===== config.mk =====
export PLATFORM = asap7
export DESIGN_NAME = seq_divider
export DESIGN_NICKNAME = d
export VERILOG_FILES = /design/src/rtl/arith_pkg.sv /design/src/rtl/sub_borrow_n.sv /design/src/rtl/seq_divider.sv
export SDC_FILE = /design/constraint.sdc
export NUM_CORES = 1
export LEC_CHECK = 0
export ABC_AREA = 0
export BUFFER_PORTS_ARGS = -buffer_cell BUFx2_ASAP7_75t_R
export CORE_MARGIN = 1
export CORE_UTILIZATION = 40
export CORNER = BC
export CTS_CLUSTER_DIAMETER = 25
export DETAILED_ROUTE_END_ITERATION = 8
export PLACE_DENSITY = 0.69
export SLEW_MARGIN = 0
export SYNTH_ARGS = -nofsm -noshare
export SYNTH_HDL_FRONTEND = slang
export SYNTH_SLANG_ARGS = --single-unit

===== constraint.sdc =====
# times in ps, capacitances in fF
create_clock -name clk -period 390 [get_ports clk]
set_input_delay 78 -clock clk [delete_from_list [all_inputs] [get_ports clk]]
set_output_delay 78 -clock clk [all_outputs]
set_load 3 [all_outputs]

===== src/rtl/arith_pkg.sv =====
// Shared types for the arithmetic datapath blocks.
package arith_pkg;

    // Divider control states: idle, iterating one quotient bit per cycle,
    // and a single publish cycle.
    typedef enum logic [1:0] {
        IDLE = 2'd0,
        RUN  = 2'd1,
        FIN  = 2'd2
    } div_state_t;

endpackage


===== src/rtl/sub_borrow_n.sv =====
// Combinational a - b producing a WIDTH-bit difference and a borrow flag.
// Built as a + ~b + 1 so it maps onto the same adder as the add/sub unit;
// the borrow is the inverted carry-out.
module sub_borrow_n #(
    parameter int WIDTH = 4
) (
    input  logic [WIDTH-1:0] a,
    input  logic [WIDTH-1:0] b,
    output logic [WIDTH-1:0] diff,
    output logic             borrow
);

    logic [WIDTH:0] sum;

    // Complement-and-add with carry-in 1; the carry-out lands in sum[WIDTH].
    always_comb begin
        sum = {1'b0, a} + {1'b0, ~b} + {{WIDTH{1'b0}}, 1'b1};
    end

    assign diff   = sum[WIDTH-1:0];
    assign borrow = ~sum[WIDTH];

endmodule


===== src/rtl/seq_divider.sv =====
// Multi-cycle unsigned restoring divider with a start/done handshake.
// One quotient bit is resolved per RUN cycle, MSB first. The dividend
// register doubles as the quotient register: each step shifts a dividend
// bit out of the top and the new quotient bit in at the bottom.
module seq_divider
    import arith_pkg::*;
#(
    parameter int WIDTH = 4
) (
    input  logic             clk,
    input  logic             rst,
    input  logic             start,
    input  logic [WIDTH-1:0] dividend,
    input  logic [WIDTH-1:0] divisor,
    output logic             busy,
    output logic             done,
    output logic [WIDTH-1:0] quotient,
    output logic [WIDTH-1:0] remainder,
    output logic             div_by_zero
);

    localparam int CW = $clog2(WIDTH);

    div_state_t       state_q, state_d;
    logic [CW-1:0]    cnt_q, cnt_d;
    logic [WIDTH-1:0] dvd_q, dvd_d;        // dividend shifting out, quotient shifting in
    logic [WIDTH-1:0] dsr_q, dsr_d;        // latched divisor
    logic [WIDTH-1:0] rem_q, rem_d;        // partial remainder
    logic             dbz_pend_q, dbz_pend_d;
    logic             busy_q, busy_d;
    logic             done_q, done_d;
    logic [WIDTH-1:0] quo_q, quo_d;
    logic [WIDTH-1:0] rmd_q, rmd_d;
    logic             dbz_q, dbz_d;

    logic [WIDTH-1:0] trial;
    logic [WIDTH-1:0] diff;
    logic             borrow;

    // The partial remainder is always below 2^(WIDTH-1) before its last shift,
    // so dropping its MSB when forming the trial value loses nothing.
    assign trial = {rem_q[WIDTH-2:0], dvd_q[WIDTH-1]};

    sub_borrow_n #(.WIDTH(WIDTH)) u_sub (
        .a      (trial),
        .b      (dsr_q),
        .diff   (diff),
        .borrow (borrow)
    );

    // Next-state and datapath update for the IDLE/RUN/FIN sequence.
    always_comb begin
        state_d    = state_q;
        cnt_d      = cnt_q;
        dvd_d      = dvd_q;
        dsr_d      = dsr_q;
        rem_d      = rem_q;
        dbz_pend_d = dbz_pend_q;
        quo_d      = quo_q;
        rmd_d      = rmd_q;
        dbz_d      = dbz_q;
        done_d     = 1'b0;
        case (state_q)
            IDLE: begin
                if (start) begin
                    if (divisor != '0) begin
                        dvd_d      = dividend;
                        dsr_d      = divisor;
                        rem_d      = '0;
                        cnt_d      = CW'(WIDTH - 1);
                        dbz_pend_d = 1'b0;
                        state_d    = RUN;
                    end else begin
                        // Divide by zero skips the iteration entirely.
                        dvd_d      = '1;
                        rem_d      = dividend;
                        dbz_pend_d = 1'b1;
                        state_d    = FIN;
                    end
                end
            end
            RUN: begin
                // Keep the difference on no borrow, otherwise restore the trial.
                rem_d = borrow ? trial : diff;
                dvd_d = {dvd_q[WIDTH-2:0], ~borrow};
                if (cnt_q == '0) begin
                    state_d = FIN;
                end else begin
                    cnt_d = cnt_q - 1'b1;
                end
            end
            FIN: begin
                quo_d   = dvd_q;
                rmd_d   = rem_q;
                dbz_d   = dbz_pend_q;
                done_d  = 1'b1;
                state_d = IDLE;
            end
            default: state_d = IDLE;
        endcase
        busy_d = (state_d == RUN);
    end

    // State and output registers; reset abandons any divide without a done pulse.
    always_ff @(posedge clk) begin
        if (rst) begin
            state_q    <= IDLE;
            cnt_q      <= '0;
            dvd_q      <= '0;
            dsr_q      <= '0;
            rem_q      <= '0;
            dbz_pend_q <= 1'b0;
            busy_q     <= 1'b0;
            done_q     <= 1'b0;
            quo_q      <= '0;
            rmd_q      <= '0;
            dbz_q      <= 1'b0;
        end else begin
            state_q    <= state_d;
            cnt_q      <= cnt_d;
            dvd_q      <= dvd_d;
            dsr_q      <= dsr_d;
            rem_q      <= rem_d;
            dbz_pend_q <= dbz_pend_d;
            busy_q     <= busy_d;
            done_q     <= done_d;
            quo_q      <= quo_d;
            rmd_q      <= rmd_d;
            dbz_q      <= dbz_d;
        end
    end

    assign busy        = busy_q;
    assign done        = done_q;
    assign quotient    = quo_q;
    assign remainder   = rmd_q;
    assign div_by_zero = dbz_q;

endmodule


===== asap7_excerpts/config.mk =====
# Some lines of asap7/config.mk
# The design's config.mk overrides what is set with ?=.
export DONT_USE_CELLS          = *x1p*_ASAP7* *xp*_ASAP7*
export DONT_USE_CELLS          += SDF* ICG*
export MIN_ROUTING_LAYER       ?= M2
export MIN_CLK_ROUTING_LAYER   ?= M4
export MAX_ROUTING_LAYER       ?= M7

===== asap7_excerpts/tech.lef =====
# Some lines of asap7/lef/asap7_tech_1x_201209.lef
LAYER M2
  TYPE ROUTING ;
  DIRECTION HORIZONTAL ;
  WIDTH 0.018 ;
  PITCH 0.045 0.036 ;
END M2
LAYER M3
  TYPE ROUTING ;
  DIRECTION VERTICAL ;
  PITCH 0.036 ;
  WIDTH 0.018 ;
END M3
LAYER M4
  TYPE ROUTING ;
  DIRECTION HORIZONTAL ;
  PITCH 0.048 ;
  WIDTH 0.024 ;
END M4
LAYER M5
  TYPE ROUTING ;
  DIRECTION VERTICAL ;
  PITCH 0.048 ;
  WIDTH 0.024 ;
END M5
LAYER M6
  TYPE ROUTING ;
  DIRECTION HORIZONTAL ;
  PITCH 0.064 ;
  WIDTH 0.032 ;
END M6
LAYER M7
  TYPE ROUTING ;
  DIRECTION VERTICAL ;
  PITCH 0.064 ;
  WIDTH 0.032 ;
  TYPE ROUTING ;
  DIRECTION VERTICAL ;
END M7
# Some lines of asap7/lef/asap7sc7p5t_28_R_1x_220121a.lef
SITE asap7sc7p5t
  CLASS CORE ;
  SIZE 0.054 BY 0.270 ;
END asap7sc7p5t

===== asap7_excerpts/setRC.tcl =====
# Some lines of asap7/setRC.tcl
# kohm/um and fF/um, for estimates until the routed wires are extracted.
set_layer_rc -layer M2 -resistance 4.62311E-02 -capacitance 1.84542E-01
set_layer_rc -layer M3 -resistance 3.63251E-02 -capacitance 1.53955E-01
set_layer_rc -layer M4 -resistance 2.03083E-02 -capacitance 1.89434E-01
set_layer_rc -layer M5 -resistance 1.93005E-02 -capacitance 1.71593E-01
set_layer_rc -layer M6 -resistance 1.18619E-02 -capacitance 1.76146E-01
set_layer_rc -layer M7 -resistance 1.25311E-02 -capacitance 1.47030E-01
set_wire_rc -signal -resistance 3.23151E-02 -capacitance 1.73323E-01
set_wire_rc -clock -resistance 5.13971E-02 -capacitance 1.44549E-01

===== asap7_excerpts/cells.lib =====
/* Excerpt of the cell library that the flow read, with its values unchanged. It holds, for a
   selection of cell families, the type with the most total area after synthesis of run 1. It also
   covers part of the worst setup path after layout of run 1. Some of that path's arcs have their
   delay table, with only the index points near the path's slews and loads. All files have the units
   and conditions of the first. Other cells, attributes and tables are omitted. */
/* asap7/lib/NLDM/asap7sc7p5t_INVBUF_RVT_FF_nldm_220122.lib.gz */
library (asap7sc7p5t_INVBUF_RVT_FF_nldm_211120) {
  delay_model : table_lookup;
  capacitive_load_unit (1,ff);
  leakage_power_unit : "1pW";
  time_unit : "1ps";
  voltage_unit : "1V";
  nom_temperature : 0;
  nom_voltage : 0.77;
  operating_conditions (PVT_0P77V_0C) {
    process : 1;
    temperature : 0;
    voltage : 0.77;
  }
  lu_table_template (delay_template_7x7_x1) {
    variable_1 : input_net_transition;
    variable_2 : total_output_net_capacitance;
  }
  cell (BUFx2_ASAP7_75t_R) {
    area : 0.0729;
    pin (Y) {
      direction : output;
      function : "A";
      timing () {
        related_pin : "A";
        timing_sense : positive_unate;
        timing_type : combinational;
        cell_rise (delay_template_7x7_x1) {
          index_1 ("10, 20, 40");
          index_2 ("2.88, 5.76, 11.52");
          values ( \
            "16.6819, 20.7855, 28.5441", \
            "19.4002, 23.4934, 31.2509", \
            "23.184, 27.2907, 35.1222" \
          );
        }
      }
    }
    pin (A) {
      direction : input;
      capacitance : 0.577042;
    }
  }
  cell (INVx1_ASAP7_75t_R) {
    area : 0.04374;
    leakage_power () {
      value : 32.6162;
    }
    pin (Y) {
      direction : output;
      function : "!A";
    }
    pin (A) {
      direction : input;
      capacitance : 0.683716;
    }
  }
  cell (INVx5_ASAP7_75t_R) {
    area : 0.10206;
    pin (Y) {
      direction : output;
      function : "!A";
      timing () {
        related_pin : "A";
        timing_sense : negative_unate;
        timing_type : combinational;
        cell_rise (delay_template_7x7_x1) {
          index_1 ("40, 80, 160");
          index_2 ("2.88, 5.76, 11.52");
          values ( \
            "10.2751, 13.7184, 19.1328", \
            "13.8298, 18.3732, 25.7223", \
            "19.0546, 25.2255, 34.7286" \
          );
        }
      }
    }
    pin (A) {
      direction : input;
      capacitance : 3.22842;
    }
  }
}
/* asap7/lib/NLDM/asap7sc7p5t_OA_RVT_FF_nldm_211120.lib.gz */
library (asap7sc7p5t_OA_RVT_FF_nldm_211120) {
  cell (OA211x2_ASAP7_75t_R) {
    area : 0.11664;
    leakage_power () {
      value : 109.87;
    }
    pin (Y) {
      direction : output;
      function : "(A1 * B * C) + (A2 * B * C)";
    }
    pin (A1) {
      direction : input;
      capacitance : 0.541166;
    }
    pin (A2) {
      direction : input;
      capacitance : 0.570419;
    }
    pin (B) {
      direction : input;
      capacitance : 0.437017;
    }
    pin (C) {
      direction : input;
      capacitance : 0.447261;
    }
  }
}
/* asap7/lib/NLDM/asap7sc7p5t_SIMPLE_RVT_FF_nldm_211120.lib.gz */
library (asap7sc7p5t_SIMPLE_RVT_FF_nldm_250407) {
  cell (AND2x2_ASAP7_75t_R) {
    area : 0.08748;
    cell_leakage_power : 91.3895;
    leakage_power () {
      value : 91.3895;
    }
    pin (Y) {
      direction : output;
      function : "(A * B)";
    }
    pin (A) {
      direction : input;
      capacitance : 0.565527;
    }
    pin (B) {
      direction : input;
      capacitance : 0.577011;
    }
  }
}
/* asap7/lib/NLDM/asap7sc7p5t_SEQ_RVT_FF_nldm_220123.lib */
library (asap7sc7p5t_SEQ_RVT_FF_nldm_220123) {
  lu_table_template (delay_template_7x7) {
    variable_1 : input_net_transition;
    variable_2 : total_output_net_capacitance;
  }
  cell (DFFHQNx1_ASAP7_75t_R) {
    area : 0.2916;
    leakage_power () {
      value : 150.698;
    }
    pin (QN) {
      direction : output;
      function : "IQN";
      timing () {
        related_pin : "CLK";
        timing_sense : non_unate;
        timing_type : rising_edge;
        cell_fall (delay_template_7x7) {
          index_1 ("20, 40");
          index_2 ("2.88, 5.76, 11.52, 23.04");
          values ( \
            "45.8049, 54.6668, 69.46, 96.7046", \
            "49.7248, 58.5865, 73.3693, 100.627" \
          );
        }
      }
    }
    pin (CLK) {
      direction : input;
      capacitance : 0.52201;
    }
    pin (D) {
      direction : input;
      capacitance : 0.62135;
    }
    ff (IQN,IQNN) {
      clocked_on : "CLK";
      next_state : "!D";
    }
  }
}

Cells and area after synthesis of run 1, for the excerpt's cell types
{"cell": "DFFHQNx1", "n": 27, "area_um2": 7.873}
{"cell": "OA211x2", "n": 17, "area_um2": 1.983}
{"cell": "AND2x2", "n": 13, "area_um2": 1.137}
{"cell": "INVx1", "n": 25, "area_um2": 1.094}
{"cell": "BUFx2", "n": 4, "area_um2": 0.292}
{"cell": "INVx5", "n": 1, "area_um2": 0.102}
{"cell": "other types (25)", "n": 71, "area_um2": 8.136}
{"cell": "total", "n": 158, "area_um2": 20.616}

Cell delays on the worst setup path of the routed design of run 1
With extracted wires. A load is pins plus wire; the timer also models wire resistance, so a delay can differ from the table's value at that load.
{"block": "layout_path_start", "path_kind": "register to output", "launch_clock_arrival_ps": 37.3}
{"cell": "DFFHQNx1", "arc": "CLK to QN", "edges": "rise to fall", "wire_delay_in_ps": 0.0, "in_slew_ps": 31.8, "load_cap_fF": 9.32, "arc_delay_ps": 65.6}
{"cell": "INVx5", "arc": "A to Y", "edges": "fall to rise", "wire_delay_in_ps": 0.8, "in_slew_ps": 58.1, "load_cap_fF": 8.89, "arc_delay_ps": 18.8}
{"cell": "BUFx2", "arc": "A to Y", "edges": "rise to rise", "wire_delay_in_ps": 0.9, "in_slew_ps": 25.5, "load_cap_fF": 3.12, "arc_delay_ps": 20.7}
{"block": "layout_capture", "arrival_time_ps": 144.4, "t_required_ps": 312.0, "slack_ps": 167.6}

==> results_dict.tcl, run 1 <==
set metrics [dict create \
    maxCapViolations 0 \
    fmax_mhz 4500 \
    drv_slew 0 \
    cts_tree "built" \
    fin_ws_ps 168 \
    drcViolationCount 0 \
    yosys-top-cells-area "DFFHQNx1 (38%), OA211x2 (9.6%), AND2x2 (5.5%)" \
    hold_buffers 0 \
    route.m4.wl_um 24 \
    yosysTopAreaCellShare_pct 38.2 \
    cts_made_buffers 3 \
    synth.distinct_cells 31 \
    yosys.area_share.simple_pct 18.5 \
    skew_ps 2.77 \
    stdcell_area_sq_um 23.1 \
    wl_m3_um 176 \
    rsz0062_at_grt "false" \
    drt_iter0_drc 47 \
    finalSetupViolations 0 \
    ir_worst_vdd_mv 1.80 \
    final_common_cell "DFFHQNx1" \
    clk_latency_ps 38 \
    ys_seq_elements 27 \
    antennaDiodeCount 0 \
    netlist_instances 158 \
    core_area_sq_um 50.0 \
    dp_hpwl_um 280 \
    fin_setup_tns_ps 0 \
    hold_depth 2 \
    fp-row-count 26 \
    r2r.worst_path.cells 6 \
    synth_nets 170 \
    die_y_um 9.18 \
    nFillCells 261 \
    synth_area_per_cell_sq_um 0.130 \
    synth_top_cell_by_area "DFFHQNx1" \
    wl_m2_um 142 \
    synth_comb_area_leader "compound AO/OA/AOI/OAI gates" \
    hold_path.class "input port to flop" \
    grt_overflow 0 \
    synthAdderAreaFrac_pct 1.63 \
    placed_cell_area_sq_um 22.8 \
    synth_xor_area_share_pct 2.48 \
    path_clk_slew_ps 32 \
    worst_setup_path_end_kind "output pin" \
    cp_data_required_time_ps 312 \
    clkSinkCount 27 \
    ant_nets 0 \
    arrival_ps 144 \
    vias 1400 \
    firstDrtPassIters 3 \
    worstSetupStartpointType "flop" \
    slew_headroom_pct 70.6 \
    start_util_pct 41.2 \
    crit_path_max_fanout 10 \
    post_cts_resized 0 \
    syn-cell-area_sq_um 20.6 \
    die_area_sq_um 84.3 \
    post_drt_wl_per_cell_um 1.57 \
    period_needed_ps 222 \
    grt_max_degree 23 \
    cts_root_buffer "BUFx2" \
    routed_wl_um 357 \
    port_buffers 21 \
    ys_seq_area_share_pct 38.2 \
    grt_pass1_wl_um 603 \
    status "complete, no violations" \
    min_period_over_period_pct 57.0 \
    report.final.hold_viol_count 0 \
    cts.htree.levels 1 \
    vias_per_cell 6.17 \
    ys_warn_count 1 \
    area_growth_pct 12.0 \
    dp_slack_ps 175 \
    drive_gt1_share_pct 37.7 \
    grt_use_total_pct 5.54 \
    grt_pass1_vias 1372 \
    nets 188 \
    power_leakage_uw 0.0137 \
    worstMarginPinSlew_ps 94.2 \
    ios 22 \
    synth_compound_area_share_pct 28.6 \
    post-cts-setup-buffers 0 \
    gp_congestion 0.483 \
    die_w_um 9.18 \
    crit_type "flop to output pin" \
    clockBufferDepth 2 \
    power_density_nw_per_um2 10200 \
    final_cell_mix "DFFHQNx1 (27), INVx1 (25), BUFx2 (25)" \
]
synth_stat cells:
cell type  count
AND3x1         6
MAJx2          1
AO22x1         4
OA31x2         1
AO221x1        4
BUFx2          4
AO32x1         3
OA222x2        1
AND4x1         2
OR4x2          1
OR4x1          1
DFFHQNx1      27
BUFx6f         4
OAI21x1        2
INVx1         25
OR3x1          6
XOR2x2         1
OA211x2       17
AOI221x1       1
AOI211x1       2
NAND2x1        9
INVx2          2
NAND2x2        1
AND2x2        13
XNOR2x1        2
FAx1           1
OA21x2         2
AOI21x1        4
INVx5          1
AO21x1         7
NOR2x1         3
registers in the layout, summed over array words and instances, names as in the netlist:
register / flops
done: 1
state_q: 2
dsr_q: 4
quotient: 4
rem_q: 4
remainder: 4
dvd_q: 4
cnt_q: 2
div_by_zero: 1
dbz_pend_q: 1
final cells by class:
type                    count  area, sq um  area share (%)
clock buffers               4        0.292            1.26
inverters                  28         1.31            5.69
multi-input cells          95         10.6            45.7
flip-flops and latches     27         7.87            34.1
well taps                  52         1.52            6.57
repair buffers             21         1.53            6.63
final timing paths:
kind	slack, ps	endpoint	from
min	51	state_q[0]$_SDFF_PP0_	rst
min reg2reg	53	div_by_zero$_SDFFE_PP0P_	div_by_zero$_SDFFE_PP0P_
max	168	busy	state_q[0]$_SDFF_PP0_
max reg2reg	188	rem_q[3]$_SDFFE_PP0P_	dvd_q[3]$_SDFFE_PP0P_
worst max-delay path, stage by stage (launching register included):
cell and delay [ps]:
DFFHQNx1 66, INVx5 19, BUFx2 21
report_power, final:
group	switching (uW)	internal, uW
clock network	31.2	13.8
registers	9.47	117
logic	32.7	31.0
total	73.4	161
layer usage:
layer  up-vias  share of wire [%]  global-route usage, %
M3          64                 49                   11.4
M2         745                 40                   11.5
M4          13                6.7                   1.68
M5           0                3.6                   2.20
M1         578                  -                      -
M6           0                  0                      0
M7           -                  0                      0
per-stage QoR:
step	utilization [%]	power (uW)	hold WS (ps)	cells
global placement	45.5	193	51.2	223
CTS	46.1	236	51.1	227
finish	46.1	235	51.5	227
detailed placement	45.5	194	51.2	223
floorplan	-	187	49.0	158
global route	46.1	242	50.9	227
logic make-up after synthesis:
family          Yosys count
simple gates             42
flops                    27
xor+xnor                  3
fa+ha+maj                 2
buf+inv                  36
compound gates           48
Note: power is estimated with default switching activity, not from simulation.
==> run 2, diff against run 1 <==
PLACE_DENSITY = 0.71   (was 0.69)
clock period = 180 ps   (was 390 ps; I/O delays follow)
==> run 2 against run 1 <==
Effect of this change: the run now ends with setup timing unresolved; total power grew 140%; register-to-register slack got worse by 200 ps; clock-buffer cell count unchanged; combinational power rose to 2.6 times the previous value; cell area grew 6.6%; critical path depth rose by 5; routed wire length is 1.7% higher; sequential power grew 110%; worst hold slack worse by 40 ps; sequential cell count stayed put; sequential share of layout area fell by 2.1 points; first-iteration DRC count decreased by 55%; critical endpoint is now rem_q[3]$_SDFFE_PP0P_.
==> results_dict.tcl, run 2 (synthesis gave the netlist of run 1 again) <==
set metrics [dict create \
    status "complete, but fails checks" \
    violations "setup timing" \
    crit_start "dsr_q[0]$_SDFFE_PP0P_" \
    nFillCells 279 \
    worstSetupStartpointType "flop" \
    post_cts_resized 0 \
    ir_worst_vdd_mv 5.36 \
    power.total_uw 561 \
    rr_startpoint "dsr_q[0]$_SDFFE_PP0P_" \
    ios 22 \
    dp_hpwl_um 283 \
    cp_data_required_time_ps 213 \
    finalSetupViolations 4 \
    max_stage_delay_ps 44 \
    grt_max_degree 23 \
    maxCapViolations 0 \
    critical-path-slowest-cell "DFFHQNx1" \
    crit_path_max_fanout 6 \
    drcViolationCount 0 \
    min_period_over_period_pct 106 \
    gp_congestion 0.517 \
    clk_latency_ps 38 \
    cts_tree "built" \
    fp-row-count 26 \
    r2r.worst_path.cells 7 \
    post_drt_wl_per_cell_um 1.50 \
    slew_headroom_pct 82.5 \
    grt_pass1_vias 1393 \
    dp_slack_ps -13.4 \
    path_clk_slew_ps 35 \
    arrival_ps 224 \
    firstDrtPassIters 3 \
    start_util_pct 41.2 \
    route.m4.wl_um 25 \
    drv_slew 0 \
    power_density_nw_per_um2 22800 \
    die_area_sq_um 84.3 \
    final_util_pct 49.2 \
    top_layer_used "M5" \
    vias_per_cell 6.15 \
    routed_wl_um 363 \
    cts_root_buffer "BUFx2" \
    hold_path.class "input port to flop" \
    fin_setup_tns_ps -36.6 \
    fin_ws_ps -11.2 \
    cts.htree.levels 1 \
    wl_m2_um 158 \
    final_common_cell "DFFHQNx1" \
    regArea_sq_um 7.87 \
    skew_ps 4.02 \
    multiInputGateArea_sq_um 10.6 \
    grt_use_total_pct 5.48 \
    final_cell_mix "DFFHQNx1 (27), INVx1 (25), BUFx2 (24)" \
    drt_iter0_drc 21 \
    path_cells "INVx1 > AND2x2 > FAx1 > MAJx2 > AND4x1 > AO221x1 > OA31x2" \
    fmax_mhz 5230 \
    antennaDiodeCount 0 \
    report.final.hold_viol_count 0 \
    worstMarginPinSlew_ps 55.9 \
    die_y_um 9.18 \
    critPathBufInv 1 \
    ant_nets 0 \
    grt_pass1_wl_um 609 \
    period_needed_ps 191 \
    path_delay_family "adder cells" \
    cp.depth 7 \
    clockBufferDepth 2 \
    hold_buffers 0 \
    crit_end "rem_q[3]$_SDFFE_PP0P_" \
    nets 203 \
    stdcell_area_sq_um 24.6 \
    port_buffers 21 \
    crit_type "flop to flop" \
    reg2reg_to "rem_q[3]$_SDFFE_PP0P_" \
    core_area_sq_um 50.0 \
    vias 1488 \
    rrSetupSlack_ps -11 \
    rsz0062_at_grt "true" \
    worst_setup_path_end_kind "flop" \
    cts_made_buffers 3 \
    area_growth_pct 19.4 \
    die_w_um 9.18 \
    grt_overflow 0 \
    power_leakage_uw 0.0153 \
    drive_gt1_share_pct 42.6 \
    wl_m3_um 171 \
    clkSinkCount 27 \
    placed_cell_area_sq_um 24.1 \
]
[run 2: changes by cell type in the layout (fill, tap and decap cells not counted), sizes merged]
cell,previous run,this run
BUF,25,40
[run 2: what timing repair did]
item                                    CTS  global route
endpoints found under the setup margin    4             4
pin swaps                                 3             2
setup buffers                             0             1
[run 2: worst min path at each step]
stage                                   start                        end  slack (ps)  cells after the start
detailed placement  remainder[1]$_SDFFE_PP0P_  remainder[1]$_SDFFE_PP0P_          52                      2
floorplan                         dividend[1]      dvd_q[1]$_SDFFE_PP0P_          42                      1
finish                                    rst      state_q[0]$_SDFF_PP0_          11                      2
global route                              rst      state_q[0]$_SDFF_PP0_          11                      2
global placement     div_by_zero$_SDFFE_PP0P_   div_by_zero$_SDFFE_PP0P_          51                      2
CTS                                       rst      state_q[0]$_SDFF_PP0_          11                      2
[run 2: power by group]
group / switching, uW / internal [uW]
logic: 80.8 / 82.4
clock network: 69.6 / 60.8
registers: 14.3 / 253
[run 2: per-stage QoR]
step,hold slack (ps),instances
floorplan,41.6,158
global placement,51.3,237
detailed placement,51.6,237
CTS,10.8,241
global route,10.7,242
finish,11.2,242
[run 2: area by class of cell]
class,instances,area share [%]
multi-input cells,95,42.9
flip-flops and latches,27,32.0
well taps,52,6.16
inverters,28,5.33
clock buffers,4,1.84
repair buffers,36,11.8
[run 2: routing by layer]
metal	vias up	track usage, %
M2	801	12.7
M3	71	10.9
M6	0	0
M1	608	-
M7	-	0
M4	8	1.63
M5	0	1.15
==> run 3, diff against run 2 <==
CTS_BUF_LIST = BUFx4_ASAP7_75t_R   (was unset)
TNS_END_PERCENT = 20   (was unset)
==> run 3 against run 2 <==
Effect of this change: the run still ends with setup timing unresolved; total power shrank 1.7%; sequential share of layout area shrank 0.26 points; clock skew shrank 1.9 ps; clock-buffer cell count shrank 1; register-to-register slack is essentially flat; first-iteration DRC count grew to 2.9 times the previous value; critical path depth is the same; sequential power is essentially flat; utilization grew 0.41 points; fmax grew 0.74%; largest power group unchanged; non-clock buffer count grew 3.
==> results_dict.tcl, run 3 (synthesis gave the netlist of run 1 again) <==
set metrics [dict create \
    clk_latency_ps 41 \
    area_growth_pct 20.4 \
    cts.htree.levels 1 \
    hold_ws_ps 8.90 \
    worstSetupStartpointType "flop" \
    routed_wl_um 370 \
    report.final.hold_viol_count 0 \
    violations "setup timing" \
    die_w_um 9.18 \
    arrival_ps 224 \
    grt_max_degree 20 \
    ir_worst_vdd_mv 5.03 \
    final_common_cell "DFFHQNx1" \
    antennaDiodeCount 0 \
    clockBufferDepth 2 \
    grt_pass1_vias 1415 \
    path_clk_slew_ps 21 \
    drt_iter0_drc 61 \
    grt_overflow 0 \
    crit_path_max_fanout 6 \
    cts_root_buffer "BUFx4" \
    nFillCells 276 \
    vias 1477 \
    maxCapViolations 0 \
    final_cell_mix "DFFHQNx1 (27), INVx1 (25), BUFx2 (21)" \
    port_buffers 21 \
    gp_congestion 0.510 \
    post_drt_wl_per_cell_um 1.51 \
    core_area_sq_um 50.0 \
    hold_buffers 0 \
    ios 22 \
    post_cts_resized 0 \
    dp_slack_ps -16.1 \
    status "complete, but fails checks" \
    min_period_over_period_pct 105 \
    firstDrtPassIters 3 \
    rsz0062_at_grt "true" \
    worstMarginPinSlew_ps 82.7 \
    drive_gt1_share_pct 43.5 \
    nets 206 \
    cts_made_buffers 3 \
    slew_headroom_pct 74.1 \
    placed_cell_area_sq_um 24.3 \
    fin_ws_ps -9.75 \
    power_leakage_uw 0.0156 \
    fp-row-count 26 \
    start_util_pct 41.2 \
    drv_slew 0 \
    die_y_um 9.18 \
    period_needed_ps 190 \
    cp_data_required_time_ps 215 \
    vias_per_cell 6.03 \
    clkSinkCount 27 \
    fin_setup_tns_ps -30.0 \
    stdcell_area_sq_um 24.8 \
    drcViolationCount 0 \
    crit_type "flop to flop" \
    ant_nets 0 \
    dp_hpwl_um 293 \
    worst_setup_path_end_kind "flop" \
    power.total_uw 551 \
    grt_pass1_wl_um 625 \
    die_area_sq_um 84.3 \
    finalSetupViolations 4 \
    power_density_nw_per_um2 22200 \
    skew_ps 2.12 \
    fmax_mhz 5270 \
    cts_tree "built" \
    grt_use_total_pct 5.64 \
    hold_path.class "input port to flop" \
]
[run 3: metal layers]
metal	routed length (um)	GRT usage (%)
M6	0	0
M2	159	13.2
M3	174	10.9
M7	0	0
M4	27	2.11
M5	8	1.10
[run 3: final cells by class]
cell class	count	area (sq um)	share of cell area (%)
clock buffers	3	0.306	1.23
well taps	52	1.52	6.11
multi-input cells	95	10.6	42.5
clock inverters	1	0.0875	0.353
inverters	28	1.31	5.29
flip-flops and latches	27	7.87	31.7
repair buffers	39	3.16	12.7
[run 3: metrics by stage]
| step | instances | utilization (%) |
|---|---|---|
| 2_1_floorplan | 158 | - |
| 3_3_place_gp | 240 | 48.6 |
| 3_5_place_dp | 240 | 48.6 |
| 4_1_cts | 244 | 49.4 |
| 5_1_grt | 245 | 49.6 |
| 6_report | 245 | 49.6 |
[run 3: final timing paths]
path / from / end / slack, ps / depth (start not counted)
hold reg to reg: rem_q[3]$_SDFFE_PP0P_ / remainder[3]$_SDFFE_PP0P_ / 52 / 2
setup / recovery: dsr_q[0]$_SDFFE_PP0P_ / rem_q[3]$_SDFFE_PP0P_ / -10 / 7
setup reg to reg: dsr_q[0]$_SDFFE_PP0P_ / rem_q[3]$_SDFFE_PP0P_ / -10 / 7
hold / removal: dividend[1] / dvd_q[1]$_SDFFE_PP0P_ / 9 / 2
[run 3: worst max-delay path, stage by stage, from the launching register on]
cell      delay, ps
DFFHQNx1         42
INVx1            11
AND2x2           18
FAx1             20
MAJx2            30
AND4x1           23
AO221x1          19
OA31x2           19
[run 3: report_power, final]
part | leakage, uW | switching, uW | internal, uW
registers | 0.00439 | 15.0 | 252
clock network | 0.000294 | 73.4 | 44.1
logic | 0.0109 | 81.1 | 85.2
total | 0.0156 | 170 | 382
[run 3: repair_timing]
action	4_1_cts	5_1_grt
endpoints found under the setup margin	4	4
gates cloned	0	0
pin swaps	6	1
setup buffers	0	1
